`src/rtl/maquina_estados_mc_pkg.sv`:
```
// Shared definitions for the multicycle control unit: state and class encodings,
// opcodes, ALU operation codes and datapath mux-select codes.
package controle_pkg;

    localparam logic [3:0] ST_RESET    = 4'd0;
    localparam logic [3:0] ST_FETCH    = 4'd1;
    localparam logic [3:0] ST_DECODE   = 4'd2;
    localparam logic [3:0] ST_REG_READ = 4'd3;
    localparam logic [3:0] ST_EXEC     = 4'd4;
    localparam logic [3:0] ST_MEM_WAIT = 4'd5;
    localparam logic [3:0] ST_MEM_RD   = 4'd6;
    localparam logic [3:0] ST_MEM_WR   = 4'd7;
    localparam logic [3:0] ST_WB       = 4'd8;
    localparam logic [3:0] ST_JALR_WB  = 4'd9;
    localparam logic [3:0] ST_HALT     = 4'd10;
    localparam logic [3:0] ST_TRAP     = 4'd11;

    typedef enum logic [3:0] {
        EST_RESET    = ST_RESET,
        EST_FETCH    = ST_FETCH,
        EST_DECODE   = ST_DECODE,
        EST_REG_READ = ST_REG_READ,
        EST_EXEC     = ST_EXEC,
        EST_MEM_WAIT = ST_MEM_WAIT,
        EST_MEM_RD   = ST_MEM_RD,
        EST_MEM_WR   = ST_MEM_WR,
        EST_WB       = ST_WB,
        EST_JALR_WB  = ST_JALR_WB,
        EST_HALT     = ST_HALT,
        EST_TRAP     = ST_TRAP
    } estado_t;

    localparam logic [6:0] OPC_R    = 7'b0110011;
    localparam logic [6:0] OPC_ADDI = 7'b0010011;
    localparam logic [6:0] OPC_LD   = 7'b0000011;
    localparam logic [6:0] OPC_SD   = 7'b0100011;
    localparam logic [6:0] OPC_BR   = 7'b1100011;
    localparam logic [6:0] OPC_LUI  = 7'b0110111;
    localparam logic [6:0] OPC_JAL  = 7'b1101111;
    localparam logic [6:0] OPC_JALR = 7'b1100111;
    localparam logic [6:0] OPC_SYS  = 7'b1110011;

    localparam logic [6:0] F7_BASE = 7'b0000000;
    localparam logic [6:0] F7_ALT  = 7'b0100000;

    localparam logic [2:0] OP_PASS = 3'b000;
    localparam logic [2:0] OP_ADD  = 3'b001;
    localparam logic [2:0] OP_SUB  = 3'b010;
    localparam logic [2:0] OP_AND  = 3'b011;
    localparam logic [2:0] OP_XOR  = 3'b100;

    localparam logic [1:0] MA_PC     = 2'b00;
    localparam logic [1:0] MA_REGA   = 2'b01;
    localparam logic [1:0] MA_PCANT  = 2'b10;
    localparam logic [1:0] MA_ZERO   = 2'b11;
    localparam logic [1:0] MB_REGB   = 2'b00;
    localparam logic [1:0] MB_4      = 2'b01;
    localparam logic [1:0] MB_IMM    = 2'b10;
    localparam logic [1:0] MB_IMM_SH = 2'b11;
    localparam logic [1:0] MD_ALUOUT = 2'b00;
    localparam logic [1:0] MD_MDR    = 2'b01;
    localparam logic [1:0] MD_PC     = 2'b10;
    localparam logic [1:0] PC_ALU    = 2'b00;
    localparam logic [1:0] PC_ALUOUT = 2'b01;

    typedef enum logic [3:0] {
        CL_R, CL_ADDI, CL_LD, CL_SD, CL_BR, CL_LUI, CL_JAL, CL_JALR, CL_EBREAK, CL_ILEGAL
    } classe_t;

    // ALU operation an instruction class uses in EXEC (and keeps on the bus in WB)
    function automatic logic [2:0] op_classe(input classe_t c, input logic [2:0] f3,
                                             input logic [6:0] f7);
        logic [2:0] op;
        op = OP_PASS;
        case (c)
            CL_R: begin
                case (f3)
                    3'b111:  op = OP_AND;
                    3'b100:  op = OP_XOR;
                    default: op = (f7 == F7_ALT) ? OP_SUB : OP_ADD;
                endcase
            end
            CL_ADDI, CL_LUI, CL_LD, CL_SD, CL_JALR: op = OP_ADD;
            CL_BR:   op = OP_SUB;
            default: op = OP_PASS;
        endcase
        return op;
    endfunction

endpackage

```
`src/rtl/maquina_estados_mc_if.sv`:
```
// Bundle between the control unit (master) and the datapath (slave).
interface maquina_estados_mc_if;
    logic [31:0] INSTRUCAO;
    logic        ZERO_ALU;
    logic        MENOR_ALU;
    logic [2:0]  operacao;
    logic [1:0]  SELETOR_MUX_A;
    logic [1:0]  SELETOR_MUX_B;
    logic [1:0]  SELECT_MUX_DATA;
    logic [1:0]  SELETOR_PC;
    logic        WRITE_PC;
    logic        LOAD_IR;
    logic        WR_BANCO_REG;
    logic        WR_ALU_OUT;
    logic        wrDataMem;
    logic        wrDataMemReg;
    logic        write_reg_A;
    logic        write_reg_B;
    logic        reset_wire;
    logic        HALT;
    logic        TRAP;
    logic [3:0]  estado;

    modport master (
        input  INSTRUCAO, ZERO_ALU, MENOR_ALU,
        output operacao, SELETOR_MUX_A, SELETOR_MUX_B, SELECT_MUX_DATA, SELETOR_PC,
               WRITE_PC, LOAD_IR, WR_BANCO_REG, WR_ALU_OUT, wrDataMem, wrDataMemReg,
               write_reg_A, write_reg_B, reset_wire, HALT, TRAP, estado
    );

    modport slave (
        output INSTRUCAO, ZERO_ALU, MENOR_ALU,
        input  operacao, SELETOR_MUX_A, SELETOR_MUX_B, SELECT_MUX_DATA, SELETOR_PC,
               WRITE_PC, LOAD_IR, WR_BANCO_REG, WR_ALU_OUT, wrDataMem, wrDataMemReg,
               write_reg_A, write_reg_B, reset_wire, HALT, TRAP, estado
    );
endinterface

```
`src/rtl/maquina_estados_mc_decodificador.sv`:
```
// Combinational instruction classifier; anything outside the supported subset is ILEGAL.
module decodificador_instr
    import controle_pkg::*;
#(
    parameter bit EN_JUMP = 1'b1
) (
    input  logic [6:0] opcode_i,
    input  logic [2:0] funct3_i,
    input  logic [6:0] funct7_i,
    output classe_t    classe_o
);

    // map opcode/funct fields onto an instruction class
    always_comb begin
        classe_o = CL_ILEGAL;
        case (opcode_i)
            OPC_R: begin
                if ((funct7_i == F7_BASE && (funct3_i == 3'b000 || funct3_i == 3'b111 ||
                                             funct3_i == 3'b100)) ||
                    (funct7_i == F7_ALT && funct3_i == 3'b000))
                    classe_o = CL_R;
            end
            OPC_ADDI: if (funct3_i == 3'b000) classe_o = CL_ADDI;
            OPC_LD:   if (funct3_i == 3'b011) classe_o = CL_LD;
            OPC_SD:   if (funct3_i == 3'b111) classe_o = CL_SD;
            OPC_BR: begin
                if (funct3_i == 3'b000 || funct3_i == 3'b001 ||
                    funct3_i == 3'b100 || funct3_i == 3'b101)
                    classe_o = CL_BR;
            end
            OPC_LUI:  classe_o = CL_LUI;
            OPC_JAL:  if (EN_JUMP) classe_o = CL_JAL;
            OPC_JALR: if (EN_JUMP && funct3_i == 3'b000) classe_o = CL_JALR;
            OPC_SYS:  classe_o = CL_EBREAK;
            default:  classe_o = CL_ILEGAL;
        endcase
    end

endmodule

```
`src/rtl/maquina_estados_mc.sv`:
```
// Multicycle control unit: sequences fetch/decode/execute with a memory-latency
// wait counter, and parks in HALT (ebreak) or TRAP (illegal) until reset.
module maquina_estados_mc
    import controle_pkg::*;
#(
    parameter int unsigned MEM_LAT = 1,
    parameter bit          EN_JUMP = 1'b1
) (
    input logic                 CLK,
    input logic                 RST_N,
    maquina_estados_mc_if.master ctrl
);

    localparam logic [2:0] LAT_M1 = 3'(MEM_LAT - 1);

    estado_t    state_q, state_d;
    logic [2:0] cnt_q, cnt_d;
    classe_t    classe;
    logic [2:0] f3;
    logic [2:0] alu_op;
    logic       taken;

    assign f3 = ctrl.INSTRUCAO[14:12];

    decodificador_instr #(.EN_JUMP(EN_JUMP)) u_dec (
        .opcode_i (ctrl.INSTRUCAO[6:0]),
        .funct3_i (f3),
        .funct7_i (ctrl.INSTRUCAO[31:25]),
        .classe_o (classe)
    );

    assign alu_op      = op_classe(classe, f3, ctrl.INSTRUCAO[31:25]);
    assign ctrl.estado = state_q;

    // branch condition from the flags of the current (EXEC) cycle
    always_comb begin
        case (f3)
            3'b000:  taken = ctrl.ZERO_ALU;
            3'b001:  taken = !ctrl.ZERO_ALU;
            3'b100:  taken = ctrl.MENOR_ALU;
            3'b101:  taken = !ctrl.MENOR_ALU;
            default: taken = 1'b0;
        endcase
    end

    // state and wait-counter registers; reset forces RESET at once
    always_ff @(posedge CLK or negedge RST_N) begin
        if (!RST_N) begin
            state_q <= EST_RESET;
            cnt_q   <= '0;
        end else begin
            state_q <= state_d;
            cnt_q   <= cnt_d;
        end
    end

    // next state; counter reloads whenever FETCH or MEM_WAIT is entered
    always_comb begin
        state_d = state_q;
        case (state_q)
            EST_RESET:    state_d = EST_FETCH;
            EST_FETCH:    if (cnt_q == 3'd0) state_d = EST_DECODE;
            EST_DECODE:   state_d = EST_REG_READ;
            EST_REG_READ: begin
                if (classe == CL_ILEGAL)      state_d = EST_TRAP;
                else if (classe == CL_EBREAK) state_d = EST_HALT;
                else                          state_d = EST_EXEC;
            end
            EST_EXEC: begin
                case (classe)
                    CL_LD:          state_d = EST_MEM_WAIT;
                    CL_SD:          state_d = EST_MEM_WR;
                    CL_JALR:        state_d = EST_JALR_WB;
                    CL_BR, CL_JAL:  state_d = EST_FETCH;
                    default:        state_d = EST_WB;
                endcase
            end
            EST_MEM_WAIT: if (cnt_q == 3'd0) state_d = EST_MEM_RD;
            EST_MEM_RD:   state_d = EST_WB;
            EST_MEM_WR, EST_WB, EST_JALR_WB: state_d = EST_FETCH;
            EST_HALT:     state_d = EST_HALT;
            EST_TRAP:     state_d = EST_TRAP;
            default:      state_d = EST_RESET;
        endcase

        cnt_d = (cnt_q == 3'd0) ? cnt_q : cnt_q - 3'd1;
        if (state_d != state_q && (state_d == EST_FETCH || state_d == EST_MEM_WAIT))
            cnt_d = LAT_M1;
    end

    // Moore-style control outputs; everything defaults low in every state
    always_comb begin
        ctrl.operacao        = OP_PASS;
        ctrl.SELETOR_MUX_A   = MA_PC;
        ctrl.SELETOR_MUX_B   = MB_REGB;
        ctrl.SELECT_MUX_DATA = MD_ALUOUT;
        ctrl.SELETOR_PC      = PC_ALU;
        ctrl.WRITE_PC        = 1'b0;
        ctrl.LOAD_IR         = 1'b0;
        ctrl.WR_BANCO_REG    = 1'b0;
        ctrl.WR_ALU_OUT      = 1'b0;
        ctrl.wrDataMem       = 1'b0;
        ctrl.wrDataMemReg    = 1'b0;
        ctrl.write_reg_A     = 1'b0;
        ctrl.write_reg_B     = 1'b0;
        ctrl.reset_wire      = 1'b0;
        ctrl.HALT            = 1'b0;
        ctrl.TRAP            = 1'b0;
        case (state_q)
            EST_RESET: ctrl.reset_wire = 1'b1;
            EST_DECODE: begin
                ctrl.LOAD_IR       = 1'b1;
                ctrl.WRITE_PC      = 1'b1;
                ctrl.SELETOR_MUX_A = MA_PC;
                ctrl.SELETOR_MUX_B = MB_4;
                ctrl.operacao      = OP_ADD;
                ctrl.SELETOR_PC    = PC_ALU;
            end
            EST_REG_READ: begin
                ctrl.write_reg_A   = 1'b1;
                ctrl.write_reg_B   = 1'b1;
                ctrl.WR_ALU_OUT    = 1'b1;
                ctrl.SELETOR_MUX_A = MA_PCANT;
                ctrl.SELETOR_MUX_B = MB_IMM_SH;
                ctrl.operacao      = OP_ADD;
            end
            EST_EXEC: begin
                ctrl.operacao = alu_op;
                case (classe)
                    CL_R: begin
                        ctrl.SELETOR_MUX_A = MA_REGA;
                        ctrl.SELETOR_MUX_B = MB_REGB;
                        ctrl.WR_ALU_OUT    = 1'b1;
                    end
                    CL_ADDI, CL_LD, CL_SD, CL_JALR: begin
                        ctrl.SELETOR_MUX_A = MA_REGA;
                        ctrl.SELETOR_MUX_B = MB_IMM;
                        ctrl.WR_ALU_OUT    = 1'b1;
                    end
                    CL_LUI: begin
                        ctrl.SELETOR_MUX_A = MA_ZERO;
                        ctrl.SELETOR_MUX_B = MB_IMM;
                        ctrl.WR_ALU_OUT    = 1'b1;
                    end
                    CL_BR: begin
                        ctrl.SELETOR_MUX_A = MA_REGA;
                        ctrl.SELETOR_MUX_B = MB_REGB;
                        if (taken) begin
                            ctrl.WRITE_PC   = 1'b1;
                            ctrl.SELETOR_PC = PC_ALUOUT;
                        end
                    end
                    CL_JAL: begin
                        ctrl.WR_BANCO_REG    = 1'b1;
                        ctrl.SELECT_MUX_DATA = MD_PC;
                        ctrl.WRITE_PC        = 1'b1;
                        ctrl.SELETOR_PC      = PC_ALUOUT;
                    end
                    default: ;
                endcase
            end
            EST_MEM_RD: ctrl.wrDataMemReg = 1'b1;
            EST_MEM_WR: ctrl.wrDataMem    = 1'b1;
            EST_WB: begin
                ctrl.WR_BANCO_REG    = 1'b1;
                ctrl.operacao        = alu_op;
                ctrl.SELECT_MUX_DATA = (classe == CL_LD) ? MD_MDR : MD_ALUOUT;
            end
            EST_JALR_WB: begin
                ctrl.WR_BANCO_REG    = 1'b1;
                ctrl.SELECT_MUX_DATA = MD_PC;
                ctrl.WRITE_PC        = 1'b1;
                ctrl.SELETOR_PC      = PC_ALUOUT;
            end
            EST_HALT: ctrl.HALT = 1'b1;
            EST_TRAP: ctrl.TRAP = 1'b1;
            default: ;
        endcase
    end

endmodule

```
`src/flat_wrapper.sv`:
```
// flat-port wrapper written by rule: the top's interface ports become plain ports
module maquina_estados_mc_flat import controle_pkg::*;
#(
    parameter int unsigned MEM_LAT = 1,
    parameter bit          EN_JUMP = 1'b1
)
  (CLK, RST_N, ctrl_INSTRUCAO, ctrl_ZERO_ALU, ctrl_MENOR_ALU, ctrl_operacao, ctrl_SELETOR_MUX_A, ctrl_SELETOR_MUX_B, ctrl_SELECT_MUX_DATA, ctrl_SELETOR_PC, ctrl_WRITE_PC, ctrl_LOAD_IR, ctrl_WR_BANCO_REG, ctrl_WR_ALU_OUT, ctrl_wrDataMem, ctrl_wrDataMemReg, ctrl_write_reg_A, ctrl_write_reg_B, ctrl_reset_wire, ctrl_HALT, ctrl_TRAP, ctrl_estado);
  maquina_estados_mc_if ctrl_i ();
  input logic CLK;
  input logic RST_N;
  input wire logic [$bits(ctrl_i.INSTRUCAO)-1:0] ctrl_INSTRUCAO;
  input wire logic [$bits(ctrl_i.ZERO_ALU)-1:0] ctrl_ZERO_ALU;
  input wire logic [$bits(ctrl_i.MENOR_ALU)-1:0] ctrl_MENOR_ALU;
  output wire logic [$bits(ctrl_i.operacao)-1:0] ctrl_operacao;
  output wire logic [$bits(ctrl_i.SELETOR_MUX_A)-1:0] ctrl_SELETOR_MUX_A;
  output wire logic [$bits(ctrl_i.SELETOR_MUX_B)-1:0] ctrl_SELETOR_MUX_B;
  output wire logic [$bits(ctrl_i.SELECT_MUX_DATA)-1:0] ctrl_SELECT_MUX_DATA;
  output wire logic [$bits(ctrl_i.SELETOR_PC)-1:0] ctrl_SELETOR_PC;
  output wire logic [$bits(ctrl_i.WRITE_PC)-1:0] ctrl_WRITE_PC;
  output wire logic [$bits(ctrl_i.LOAD_IR)-1:0] ctrl_LOAD_IR;
  output wire logic [$bits(ctrl_i.WR_BANCO_REG)-1:0] ctrl_WR_BANCO_REG;
  output wire logic [$bits(ctrl_i.WR_ALU_OUT)-1:0] ctrl_WR_ALU_OUT;
  output wire logic [$bits(ctrl_i.wrDataMem)-1:0] ctrl_wrDataMem;
  output wire logic [$bits(ctrl_i.wrDataMemReg)-1:0] ctrl_wrDataMemReg;
  output wire logic [$bits(ctrl_i.write_reg_A)-1:0] ctrl_write_reg_A;
  output wire logic [$bits(ctrl_i.write_reg_B)-1:0] ctrl_write_reg_B;
  output wire logic [$bits(ctrl_i.reset_wire)-1:0] ctrl_reset_wire;
  output wire logic [$bits(ctrl_i.HALT)-1:0] ctrl_HALT;
  output wire logic [$bits(ctrl_i.TRAP)-1:0] ctrl_TRAP;
  output wire logic [$bits(ctrl_i.estado)-1:0] ctrl_estado;
  assign ctrl_i.INSTRUCAO = ctrl_INSTRUCAO;
  assign ctrl_i.ZERO_ALU = ctrl_ZERO_ALU;
  assign ctrl_i.MENOR_ALU = ctrl_MENOR_ALU;
  assign ctrl_operacao = ctrl_i.operacao;
  assign ctrl_SELETOR_MUX_A = ctrl_i.SELETOR_MUX_A;
  assign ctrl_SELETOR_MUX_B = ctrl_i.SELETOR_MUX_B;
  assign ctrl_SELECT_MUX_DATA = ctrl_i.SELECT_MUX_DATA;
  assign ctrl_SELETOR_PC = ctrl_i.SELETOR_PC;
  assign ctrl_WRITE_PC = ctrl_i.WRITE_PC;
  assign ctrl_LOAD_IR = ctrl_i.LOAD_IR;
  assign ctrl_WR_BANCO_REG = ctrl_i.WR_BANCO_REG;
  assign ctrl_WR_ALU_OUT = ctrl_i.WR_ALU_OUT;
  assign ctrl_wrDataMem = ctrl_i.wrDataMem;
  assign ctrl_wrDataMemReg = ctrl_i.wrDataMemReg;
  assign ctrl_write_reg_A = ctrl_i.write_reg_A;
  assign ctrl_write_reg_B = ctrl_i.write_reg_B;
  assign ctrl_reset_wire = ctrl_i.reset_wire;
  assign ctrl_HALT = ctrl_i.HALT;
  assign ctrl_TRAP = ctrl_i.TRAP;
  assign ctrl_estado = ctrl_i.estado;
  maquina_estados_mc #(.MEM_LAT(MEM_LAT), .EN_JUMP(EN_JUMP)) u_core (.CLK(CLK), .RST_N(RST_N), .ctrl(ctrl_i));
endmodule
```
`config.mk`:
```
export PLATFORM = ihp-sg13g2
export DESIGN_NAME = maquina_estados_mc_flat
export DESIGN_NICKNAME = d
export VERILOG_FILES = /design/src/rtl/maquina_estados_mc_pkg.sv /design/src/rtl/maquina_estados_mc_if.sv /design/src/rtl/maquina_estados_mc_decodificador.sv /design/src/rtl/maquina_estados_mc.sv /design/src/flat_wrapper.sv
export SDC_FILE = /design/constraint.sdc
export NUM_CORES = 1
export LEC_CHECK = 0
export ABC_CLOCK_PERIOD_IN_PS = 3300
export BUFFER_PORTS_ARGS = -buffer_cell sg13g2_buf_2
export CORE_MARGIN = 20
export CORE_UTILIZATION = 40
export DETAILED_ROUTE_END_ITERATION = 12
export PLACE_DENSITY = 0.75
export SYNTH_ARGS = -nofsm -noshare
export SYNTH_HDL_FRONTEND = slang
export SYNTH_SLANG_ARGS = --single-unit
```
`constraint.sdc`:
```
create_clock -name CLK -period 3.3 [get_ports CLK]
set_input_delay 0.33 -clock CLK [delete_from_list [all_inputs] [get_ports CLK]]
set_output_delay 0.33 -clock CLK [all_outputs]
set_load 0.02 [all_outputs]
```
==> run summary, run 1 <==
OUTCOME
--------------------------------------------------------------------------------------------------------
Status                                                                                      finished, final reports clean

STA
--------------------------------------------------------------------------------------------------------
Fin. Hold Viols                                                                                        0
Slew Limit Fails                                                                                       0
Final critical delay including setup and external delays                                         2110 ps
Setup Viol. Count Final                                                                                0
Smallest hold slack                                                                               310 ps
Worst-case clock skew                                                                            2.87 ps
RSZ-0062 raised after global routing                                                               false
Final period util                                                                                  63.8%
Pins over their fanout limit                                                                           0
Actual slew at the worst max-slew pin                                                             409 ps
Setup TNS                                                                                           0 ps
Max Fclk                                                                                         475 MHz
Worst slew slack as a fraction of its limit                                                        83.7%

CRITICAL PATH
--------------------------------------------------------------------------------------------------------
Number of gates on the worst path with buffers counted                                                10
Ordered cell list for the critical path                                                     buf_2 -> buf_1 -> nand3b_1 -> nor3_2 -> a21o_2 -> nand3_1 -> nor3_2 -> inv_1 -> nor4_1 -> buf_2
Worst setup path class                                                                            in2out
Launch instance of the worst register-to-register path                                      u_core.ctrl.estado[3]
Capture instance of the worst register-to-register path                                     u_core.cnt_q[2]
Worst Setup SP                                                                              ctrl_INSTRUCAO[4]
R2R Setup Slk                                                                                    2000 ps
Critical Path End Type                                                                      primary output
Top fanout value on the critical path                                                                  8
Max incr delay on CP                                                                              210 ps
Delay-heaviest family, CP                                                                   simple AND/OR/NAND/NOR gates
Critical path data arrival time                                                                  1780 ps
Number of buffers and inverters on the critical path                                                   4
WP data required                                                                                 2970 ps
Worst Setup Start Kind                                                                        input port
Number of cells traversed by the worst register-to-register path                                       7
Capturing instance or port of the critical path                                             ctrl_operacao[2]
CP max stage cell                                                                                 nor3_2

FINISH
--------------------------------------------------------------------------------------------------------
Antenna Cells                                                                                          0
Count of filler cells inserted in the layout                                                         306
FF/Latch Area                                                                                  343 sq um
Nets                                                                                                 262
Count of placed standard cells in the final layout, fillers left out                                 225
Area of combinational cells with multiple inputs                                              1390 sq um
Growth of design area from synthesis to finish                                                     19.3%
Layout cell share with drive strength beyond 1                                                     22.7%

YOSYS
--------------------------------------------------------------------------------------------------------
Yosys cell types                                                                                      29
Number of warnings printed during yosys synthesis                                                      1
Proportion of synthesized chip area in sequential cells                                            17.4%
Post-synthesis register bit count                                                                      7
Post-synthesis cell count                                                                            177
Post-Synthesis Cell Area                                                                      1970 sq um
Mapped Avg Cell Area                                                                          11.1 sq um
Syn_nets                                                                                             213

CLOCK NETWORK
--------------------------------------------------------------------------------------------------------
Clock tree sinks                                                                                       7
Cells resized by post-CTS repair                                                                       0
Num CTS Buffers                                                                                        3
Post-CTS clock slew at the launch and capture registers of the worst setup and hold paths          30 ps
Post-CTS setup-driven buffer insertion count                                                           0
Clock tree root driver cell                                                                        buf_4
H-tree levels                                                                                          1
Total of hold buffers inserted after clock tree synthesis                                              0
Buffer depth of the longest clock path                                                                 2
Clock Latency Late Sink                                                                           160 ps
TritonCTS clock tree                                                                               built

DIE
--------------------------------------------------------------------------------------------------------
Std-Cell Core Area                                                                            4470 sq um
Number of top-level design ports                                                                      62
Number of rows created at floorplan                                                                   17
Initial core utilization                                                                           44.0%
Die area                                                                                     12100 sq um
Die Span Y                                                                                        110 um
Die width                                                                                         110 um
Tap cells                                                                                              0

DETAILED ROUTING
--------------------------------------------------------------------------------------------------------
Detail Route Antenna Nets                                                                              0
Total routed wire length on the Metal2 layer                                                     2300 um
WL per Instance                                                                                  21.7 um
Metal4 wirelength from detailed routing                                                           100 um
Total routed wirelength                                                                          4890 um
DRC                                                                                                    0
Length of routed Metal3 wiring                                                                   2490 um
Average vias per placed instance                                                                    5.92
Vias post-DR                                                                                        1332
Initial drt markers                                                                                   90
Initial DRT Pass Iterations                                                                            4

POWER AND IR DROP
--------------------------------------------------------------------------------------------------------
Largest voltage drop on the vdd net                                                              1860 uV
Pleak                                                                                             138 nW
Power per cell area                                                                          237 nW/um^2

PLACE
--------------------------------------------------------------------------------------------------------
Port buffer count                                                                                     45
Cell count after placement                                                                           221
Placed wire-length estimate after detailed placement                                             4180 um
Global placer's final weighted congestion                                                          0.563

GLOBAL ROUTING
--------------------------------------------------------------------------------------------------------
GRT Residual Overflow                                                                                  0
Global-route total usage across every layer                                                        5.68%
Global-route wire length before repair                                                           8060 um
Number of antenna violations at the first check in global routing                                      0
Number of global-route vias before repair                                                           1360
Maximum number of pins on one net before global-route repair                                           9

JOB
--------------------------------------------------------------------------------------------------------
Max_cap viols                                                                                          0

MIN PATH
--------------------------------------------------------------------------------------------------------
Hold Path Origin                                                                            u_core.cnt_q[0]
Hold crit path type                                                                              reg2reg

## cell type report
type / instances / area share (%)
timing repair buffer: 56 / 20.8
multi-input combinational: 145 / 59.4
tie: 1 / 0.309
sequential: 7 / 14.6
clock buffer: 3 / 1.86
clock inverter: 1 / 0.232
inverter: 12 / 2.78
## per-layer routing
metal	GRT usage [%]	vias to the layer above	part of all wire, %
Metal1	-	709	-
Metal2	13.2	599	47
Metal3	9.90	24	51
Metal4	0	0	2.0
Metal5	0	-	0
## cell families after synthesis
logic type	count (synthesis)	synth area share, %
xor+xnor	2	1.48
compound gates	39	20.3
flops	7	17.4
mux	1	0.923
buf+inv	24	11.3
simple gates	103	48.2
other cells	1	0.369
## per-stage QoR
stage / instance area, sq um / util, % / setup WS [ps] / total power [W]
2_1_floorplan: 1970 / - / 1560 / 0.000380
4_1_cts: 2350 / 52.5 / 1220 / 0.000559
3_3_place_gp: 2300 / 51.4 / 1240 / 0.000501
6_report: 2350 / 52.5 / 1190 / 0.000555
3_5_place_dp: 2300 / 51.4 / 1230 / 0.000503
5_1_grt: 2350 / 52.5 / 1080 / 0.000598
## power breakdown
group | switching [W] | internal (W)
Sequential | 0.00000942 | 0.000142
Clock | 0.0000203 | 0.0000341
Combinational | 0.000213 | 0.000136
## sequential cells by signal (all words and copies together) (netlist names)
name and flops:
u_core.cnt_q 3, u_core.ctrl.estado 4
## worst min path at each step
stage / to / slack, ps / cells after the start
floorplan: u_core.cnt_q[0] / 280 / 1
global placement: u_core.cnt_q[0] / 310 / 1
global route: u_core.cnt_q[0] / 330 / 1
finish: u_core.cnt_q[0] / 310 / 1
CTS: u_core.cnt_q[0] / 310 / 1
detailed placement: u_core.cnt_q[0] / 300 / 1
## cell usage after synthesis
library cell / count / area [sq um]
a21o_1: 4 / 50.8
a21o_2: 1 / 14.5
a21oi_1: 10 / 90.7
a221oi_1: 1 / 14.5
a22oi_1: 11 / 119
and2_1: 8 / 72.6
and3_1: 3 / 38.1
and4_1: 3 / 43.5
buf_1: 5 / 36.3
buf_2: 3 / 27.2
buf_8: 4 / 94.3
dfrbpq_1: 7 / 343
inv_1: 12 / 65.3
mux2_1: 1 / 18.1
nand2_1: 16 / 116
nand2b_1: 10 / 90.7
nand3_1: 7 / 63.5
nand3b_1: 5 / 63.5
nand4_1: 3 / 32.7
nor2_1: 21 / 152
nor2b_1: 7 / 63.5
nor3_1: 8 / 72.6
nor3_2: 2 / 32.7
nor4_1: 5 / 54.4
o21ai_1: 12 / 109
or2_1: 4 / 36.3
or4_1: 1 / 14.5
tielo: 1 / 7.26
xor2_1: 2 / 29.0
## cells in the final DEF (no fill, tap or decap), types with 2 or more instances in the layout
master    count
inv_1        13
buf_4         3
nor3_1        8
o21ai_1      12
nor3_2        2
a21oi_1      10
nor2_1       21
nand2_1      16
nand3b_1      5
and2_1        8
and3_1        3
nor2b_1       7
a22oi_1      11
buf_1        11
xor2_1        2
or2_1         4
nand4_1       3
nand2b_1     10
nor4_1        5
dfrbpq_1      7
nand3_1       7
and4_1        3
a21o_1        4
buf_2        45
(Power assumes the default switching activity.)
==> inputs of run 2 (changes only) <==
ABC_CLOCK_PERIOD_IN_PS = 1700   (was 3300)
PLACE_DENSITY = 0.78   (was 0.75)
clock period = 1.7 ns   (was 3.3 ns; I/O delays follow)
==> run 2 against run 1 <==
  * Register-to-register slack got worse by 1700 ps
  * Routed wire length increased by 3.1%
  * Sequential power is 110% higher
  * Power grew 93%
  * Sequential share of layout area down 0.068 points
==> run summary, run 2 (synthesized netlist as in run 1, its figures left out) <==
CLOCK NETWORK
--------------------------------------------------------------------------------------------------------
Cells resized by post-CTS repair                                                                       0
TritonCTS clock tree                                                                               built
H-tree levels                                                                                          1
Clock tree root driver cell                                                                        buf_4
Post-CTS clock slew at the launch and capture registers of the worst setup and hold paths          40 ps
Total of hold buffers inserted after clock tree synthesis                                              0
Clock tree sinks                                                                                       7
Buffer depth of the longest clock path                                                                 2
Post-CTS setup-driven buffer insertion count                                                           0
Clock Latency Late Sink                                                                           160 ps
Num CTS Buffers                                                                                        3

DIE
--------------------------------------------------------------------------------------------------------
Number of top-level design ports                                                                      62
Number of rows created at floorplan                                                                   17
Initial core utilization                                                                           44.0%
Die width                                                                                         110 um
Tap cells                                                                                              0
Die Span Y                                                                                        110 um
Die area                                                                                     12100 sq um
Std-Cell Core Area                                                                            4470 sq um

FINISH
--------------------------------------------------------------------------------------------------------
Growth of design area from synthesis to finish                                                     19.8%
Antenna Cells                                                                                          0
Most common cell after layout, fill and taps aside                                                 buf_2
Largest register FFs                                                                                   4
Count of filler cells inserted in the layout                                                         300
Commonest cells after routing, fill and taps aside                                          buf_2, nor2_1, nand2_1
Layout cell share with drive strength beyond 1                                                     23.5%
Nets                                                                                                 263

DETAILED ROUTING
--------------------------------------------------------------------------------------------------------
Initial DRT Pass Iterations                                                                            4
DRC                                                                                                    0
Average vias per placed instance                                                                    5.88
Initial drt markers                                                                                   75
Total routed wirelength                                                                          5040 um
Vias post-DR                                                                                        1330
WL per Instance                                                                                  22.3 um
Detail Route Antenna Nets                                                                              0

GLOBAL ROUTING
--------------------------------------------------------------------------------------------------------
Number of global-route vias before repair                                                           1349
Global-route wire length before repair                                                           8000 um
Number of antenna violations at the first check in global routing                                      0
GRT Residual Overflow                                                                                  0
Global-route total usage across every layer                                                        5.77%
Maximum number of pins on one net before global-route repair                                           9

STA
--------------------------------------------------------------------------------------------------------
Slew Limit Fails                                                                                       0
Final critical delay including setup and external delays                                         1600 ps
Minimum setup slack in the final design                                                           104 ps
Max Fclk                                                                                         627 MHz
Actual slew at the worst max-slew pin                                                             317 ps
RSZ-0062 raised after global routing                                                                true
Worst-case clock skew                                                                            3.54 ps
Pins over their fanout limit                                                                           0
Setup Viol. Count Final                                                                                0
Fin. Hold Viols                                                                                        0
Setup TNS                                                                                           0 ps
Worst slew slack as a fraction of its limit                                                        87.4%
Final period util                                                                                  93.9%

OUTCOME
--------------------------------------------------------------------------------------------------------
Status                                                                                      finished, final reports clean

MIN PATH
--------------------------------------------------------------------------------------------------------
Hold crit path type                                                                             in2async

CRITICAL PATH
--------------------------------------------------------------------------------------------------------
Top fanout value on the critical path                                                                  7
Worst Setup Start Kind                                                                        input port
Critical path data arrival time                                                                  1430 ps
WP data required                                                                                 1530 ps
Critical Path End Type                                                                      primary output
Worst setup path class                                                                            in2out

PLACE
--------------------------------------------------------------------------------------------------------
Post-placement worst setup slack                                                                  117 ps
Placed wire-length estimate after detailed placement                                             4260 um
Global placer's final weighted congestion                                                          0.562
Port buffer count                                                                                     45

POWER AND IR DROP
--------------------------------------------------------------------------------------------------------
Internal power summed over all cells                                                          0.000600 W
Switching power summed over all nets                                                          0.000473 W
Largest voltage drop on the vdd net                                                              3240 uV
Switching part of the total power                                                                  44.1%
Power per cell area                                                                          455 nW/um^2
Share of power burned in registers                                                                 29.5%
Pleak                                                                                             138 nW
Part of the total power dissipated in the clock network                                             9.9%
Fraction of power consumed by combinational cells                                                  60.6%

JOB
--------------------------------------------------------------------------------------------------------
Max_cap viols                                                                                          0

-- run 2: cell types whose count changed in the layout (fill, tap and decap cells not counted), sizes merged --
cell | before | now
buf | 59 | 60
-- run 2: power by group through the flow --
stage          sequential, W  clock, W  combinational [W]
2_1_floorplan       0.000320         0           0.000418
3_3_place_gp        0.000319         0           0.000641
3_5_place_dp        0.000319         0           0.000648
4_1_cts             0.000317  0.000106           0.000651
5_1_grt             0.000321  0.000115           0.000706
6_report            0.000316  0.000106           0.000650
-- run 2: area by class of cell --
cell class | count | area [sq um] | area share [%]
clock buffers | 3 | 43.5 | 1.85
inverters | 12 | 65.3 | 2.77
clock inverters | 1 | 5.44 | 0.231
flip-flops and latches | 7 | 343 | 14.5
repair buffers | 57 | 499 | 21.2
tie cells | 1 | 7.26 | 0.308
multi-input cells | 145 | 1390 | 59.1
-- run 2: stage by stage --
step,util [%],total power (W),hold slack (ps),cells,cell area [sq um]
floorplan,-,0.000738,267,177,1970
global placement,51.6,0.000960,303,222,2310
detailed placement,51.6,0.000967,301,222,2310
CTS,52.7,0.00107,241,226,2360
global route,52.7,0.00114,237,226,2360
finish,52.7,0.00107,241,226,2360
-- run 2: worst paths after layout --
check	startpoint	endpoint	slack (ps)	depth (start not counted)
hold reg to reg	u_core.cnt_q[0]	u_core.cnt_q[0]	310	1
hold / removal	RST_N	u_core.ctrl.estado[1]	240	1
min in group CLK	u_core.cnt_q[0]	u_core.cnt_q[0]	310	1
setup reg to reg	u_core.ctrl.estado[3]	u_core.cnt_q[1]	340	7
setup / recovery	ctrl_INSTRUCAO[4]	ctrl_operacao[2]	100	9
max in group asynchronous	RST_N	u_core.cnt_q[1]	1440	1
-- run 2: layer usage --
layer   part of all wire, %  GRT usage [%]  routed length (um)  vias up
Metal3                   50           9.72                2500       25
Metal4                  1.8              0                  89        0
Metal5                    0              0                   0        -
Metal1                    -              -                   -      719
Metal2                   49           13.9                2450      586
-- run 2: worst max-delay path, stage by stage --
cell      delay (ps)
buf_2             90
nand3b_1         180
nor3_2           150
a21o_2           120
nand3_1          150
nor3_2           200
inv_1             60
nor4_1           170
buf_2            140
==> inputs of run 3 (changes only) <==
CORE_MARGIN = default   (was 20)
==> run 3 against run 2 <==
  * First-iteration DRC count up 29%
  * Largest cell class unchanged
  * Routed wire length down 1.4%
  * Non-clock buffer count up 8
  * Register-to-register slack better by 50 ps
  * Critical endpoint unchanged
==> run summary, run 3 (synthesized netlist as in run 1, its figures left out) <==
STA
--------------------------------------------------------------------------------------------------------
Final period util                                                                                  90.7%
Final critical delay including setup and external delays                                         1540 ps
Setup Viol. Count Final                                                                                0
Slew Limit Fails                                                                                       0
Worst slew slack as a fraction of its limit                                                        88.6%
Pins over their fanout limit                                                                           0
Smallest hold slack                                                                               248 ps
Worst-case clock skew                                                                            1.78 ps
Actual slew at the worst max-slew pin                                                             286 ps
Fin. Hold Viols                                                                                        0
Max Fclk                                                                                         648 MHz
Setup TNS                                                                                           0 ps
RSZ-0062 raised after global routing                                                               false

DETAILED ROUTING
--------------------------------------------------------------------------------------------------------
Average vias per placed instance                                                                    5.91
Metal4 wirelength from detailed routing                                                           133 um
Vias post-DR                                                                                        1384
Total routed wirelength                                                                          4980 um
Initial drt markers                                                                                   97
WL per Instance                                                                                  21.3 um
Total routed wire length on the Metal2 layer                                                     2570 um
Length of routed Metal3 wiring                                                                   2270 um
Detail Route Antenna Nets                                                                              0
DRC                                                                                                    0
Initial DRT Pass Iterations                                                                            4

CLOCK NETWORK
--------------------------------------------------------------------------------------------------------
TritonCTS clock tree                                                                               built
Clock tree root driver cell                                                                        buf_4
Post-CTS clock slew at the launch and capture registers of the worst setup and hold paths          30 ps
Cells resized by post-CTS repair                                                                       0
Num CTS Buffers                                                                                        3
Buffer depth of the longest clock path                                                                 2
Post-CTS setup-driven buffer insertion count                                                           0
Total of hold buffers inserted after clock tree synthesis                                              0
Clock Latency Late Sink                                                                           160 ps
Clock tree sinks                                                                                       7
H-tree levels                                                                                          1

CRITICAL PATH
--------------------------------------------------------------------------------------------------------
Critical path data arrival time                                                                  1370 ps
Worst Setup Start Kind                                                                        input port
Worst setup path class                                                                            in2out
Launch instance of the worst register-to-register path                                      u_core.ctrl.estado[3]
WP data required                                                                                 1530 ps
Top fanout value on the critical path                                                                  7
Critical Path End Type                                                                      primary output
Number of cells traversed by the worst register-to-register path                                       7
R2R Setup Slk                                                                                     390 ps
Capture instance of the worst register-to-register path                                     u_core.cnt_q[2]

MIN PATH
--------------------------------------------------------------------------------------------------------
Hold crit path type                                                                             in2async

POWER AND IR DROP
--------------------------------------------------------------------------------------------------------
Pleak                                                                                             151 nW
Part of the total power dissipated in the clock network                                             9.6%
Switching power summed over all nets                                                          0.000467 W
Internal power summed over all cells                                                          0.000605 W
Power per cell area                                                                          445 nW/um^2
Fraction of power consumed by combinational cells                                                  61.6%
Largest voltage drop on the vdd net                                                              2310 uV
Switching part of the total power                                                                  43.6%
Share of power burned in registers                                                                 28.9%

FINISH
--------------------------------------------------------------------------------------------------------
Growth of design area from synthesis to finish                                                     22.6%
Final design instance area without fill                                                       2410 sq um
Layout cell share with drive strength beyond 1                                                     21.8%
Count of filler cells inserted in the layout                                                         317
Area of combinational cells with multiple inputs                                              1390 sq um
Count of placed standard cells in the final layout, fillers left out                                 234
Nets                                                                                                 271
Commonest cells after routing, fill and taps aside                                          buf_2, nor2_1, buf_1
Largest register FFs                                                                                   4
Antenna Cells                                                                                          0
Most common cell after layout, fill and taps aside                                                 buf_2
FF/Latch Area                                                                                  343 sq um

DIE
--------------------------------------------------------------------------------------------------------
Die Span Y                                                                                        105 um
Tap cells                                                                                              0
Die width                                                                                         105 um
Initial core utilization                                                                           41.5%
Number of rows created at floorplan                                                                   18
Die area                                                                                     11100 sq um
Std-Cell Core Area                                                                            4740 sq um
Number of top-level design ports                                                                      62

PLACE
--------------------------------------------------------------------------------------------------------
Placed wire-length estimate after detailed placement                                             4240 um
Cell count after placement                                                                           230
Global placer's final weighted congestion                                                          0.566
Placed inst area                                                                              2360 sq um
Port buffer count                                                                                     45

GLOBAL ROUTING
--------------------------------------------------------------------------------------------------------
Number of global-route vias before repair                                                           1384
GRT Residual Overflow                                                                                  0
Number of antenna violations at the first check in global routing                                      0
Global-route wire length before repair                                                           8140 um
Global-route total usage across every layer                                                        6.32%
Maximum number of pins on one net before global-route repair                                           9

OUTCOME
--------------------------------------------------------------------------------------------------------
Status                                                                                      finished, final reports clean

JOB
--------------------------------------------------------------------------------------------------------
Max_cap viols                                                                                          0

-- run 3: worst max-delay path by stage --
stage | startpoint | slack, ps | to | cells after the start
floorplan | ctrl_INSTRUCAO[5] | 280 | ctrl_operacao[2] | 8
global placement | ctrl_INSTRUCAO[4] | 170 | ctrl_operacao[2] | 10
detailed placement | ctrl_INSTRUCAO[4] | 190 | ctrl_operacao[2] | 10
CTS | ctrl_INSTRUCAO[4] | 180 | ctrl_operacao[2] | 10
global route | ctrl_INSTRUCAO[27] | 30 | ctrl_operacao[2] | 9
finish | ctrl_INSTRUCAO[4] | 160 | ctrl_operacao[2] | 10
-- run 3: final cells by class --
type | instances | share of cell area [%]
Clock buffer | 3 | 1.81
Clock inverter | 1 | 0.226
Inverter | 12 | 2.71
Multi-Input combinational cell | 145 | 57.8
Sequential cell | 7 | 14.2
Tie cell | 1 | 0.301
Timing Repair Buffer | 65 | 22.9
-- run 3: per-stage QoR --
stage	utilization [%]	setup slack [ps]	total power, W
finish	50.9	158	0.00107
global route	50.9	29.6	0.00115
CTS	50.9	176	0.00108
detailed placement	49.9	187	0.000972
global placement	49.9	167	0.000967
floorplan	-	277	0.000738
-- run 3: worst max-delay path: stages --
cell	delay, ps
buf_2	80
buf_1	150
nor2b_1	60
a22oi_1	140
or2_1	110
a21oi_1	120
nor3_2	190
inv_1	60
nor4_1	150
buf_2	140
-- run 3: power by group through the flow --
| stage | sequential (W) | clock (W) | combinational (W) |
|---|---|---|---|
| floorplan | 0.000320 | 0 | 0.000418 |
| global placement | 0.000312 | 0 | 0.000655 |
| detailed placement | 0.000311 | 0 | 0.000661 |
| CTS | 0.000309 | 0.000104 | 0.000664 |
| global route | 0.000317 | 0.000109 | 0.000721 |
| finish | 0.000309 | 0.000102 | 0.000660 |
-- run 3: routing by layer --
metal / vias to the layer above / global-route usage (%) / share of wire (%)
Metal1: 735 / - / -
Metal3: 31 / 9.88 / 46
Metal2: 618 / 16.2 / 52
Metal5: - / 0 / 0
Metal4: 0 / 0 / 2.7
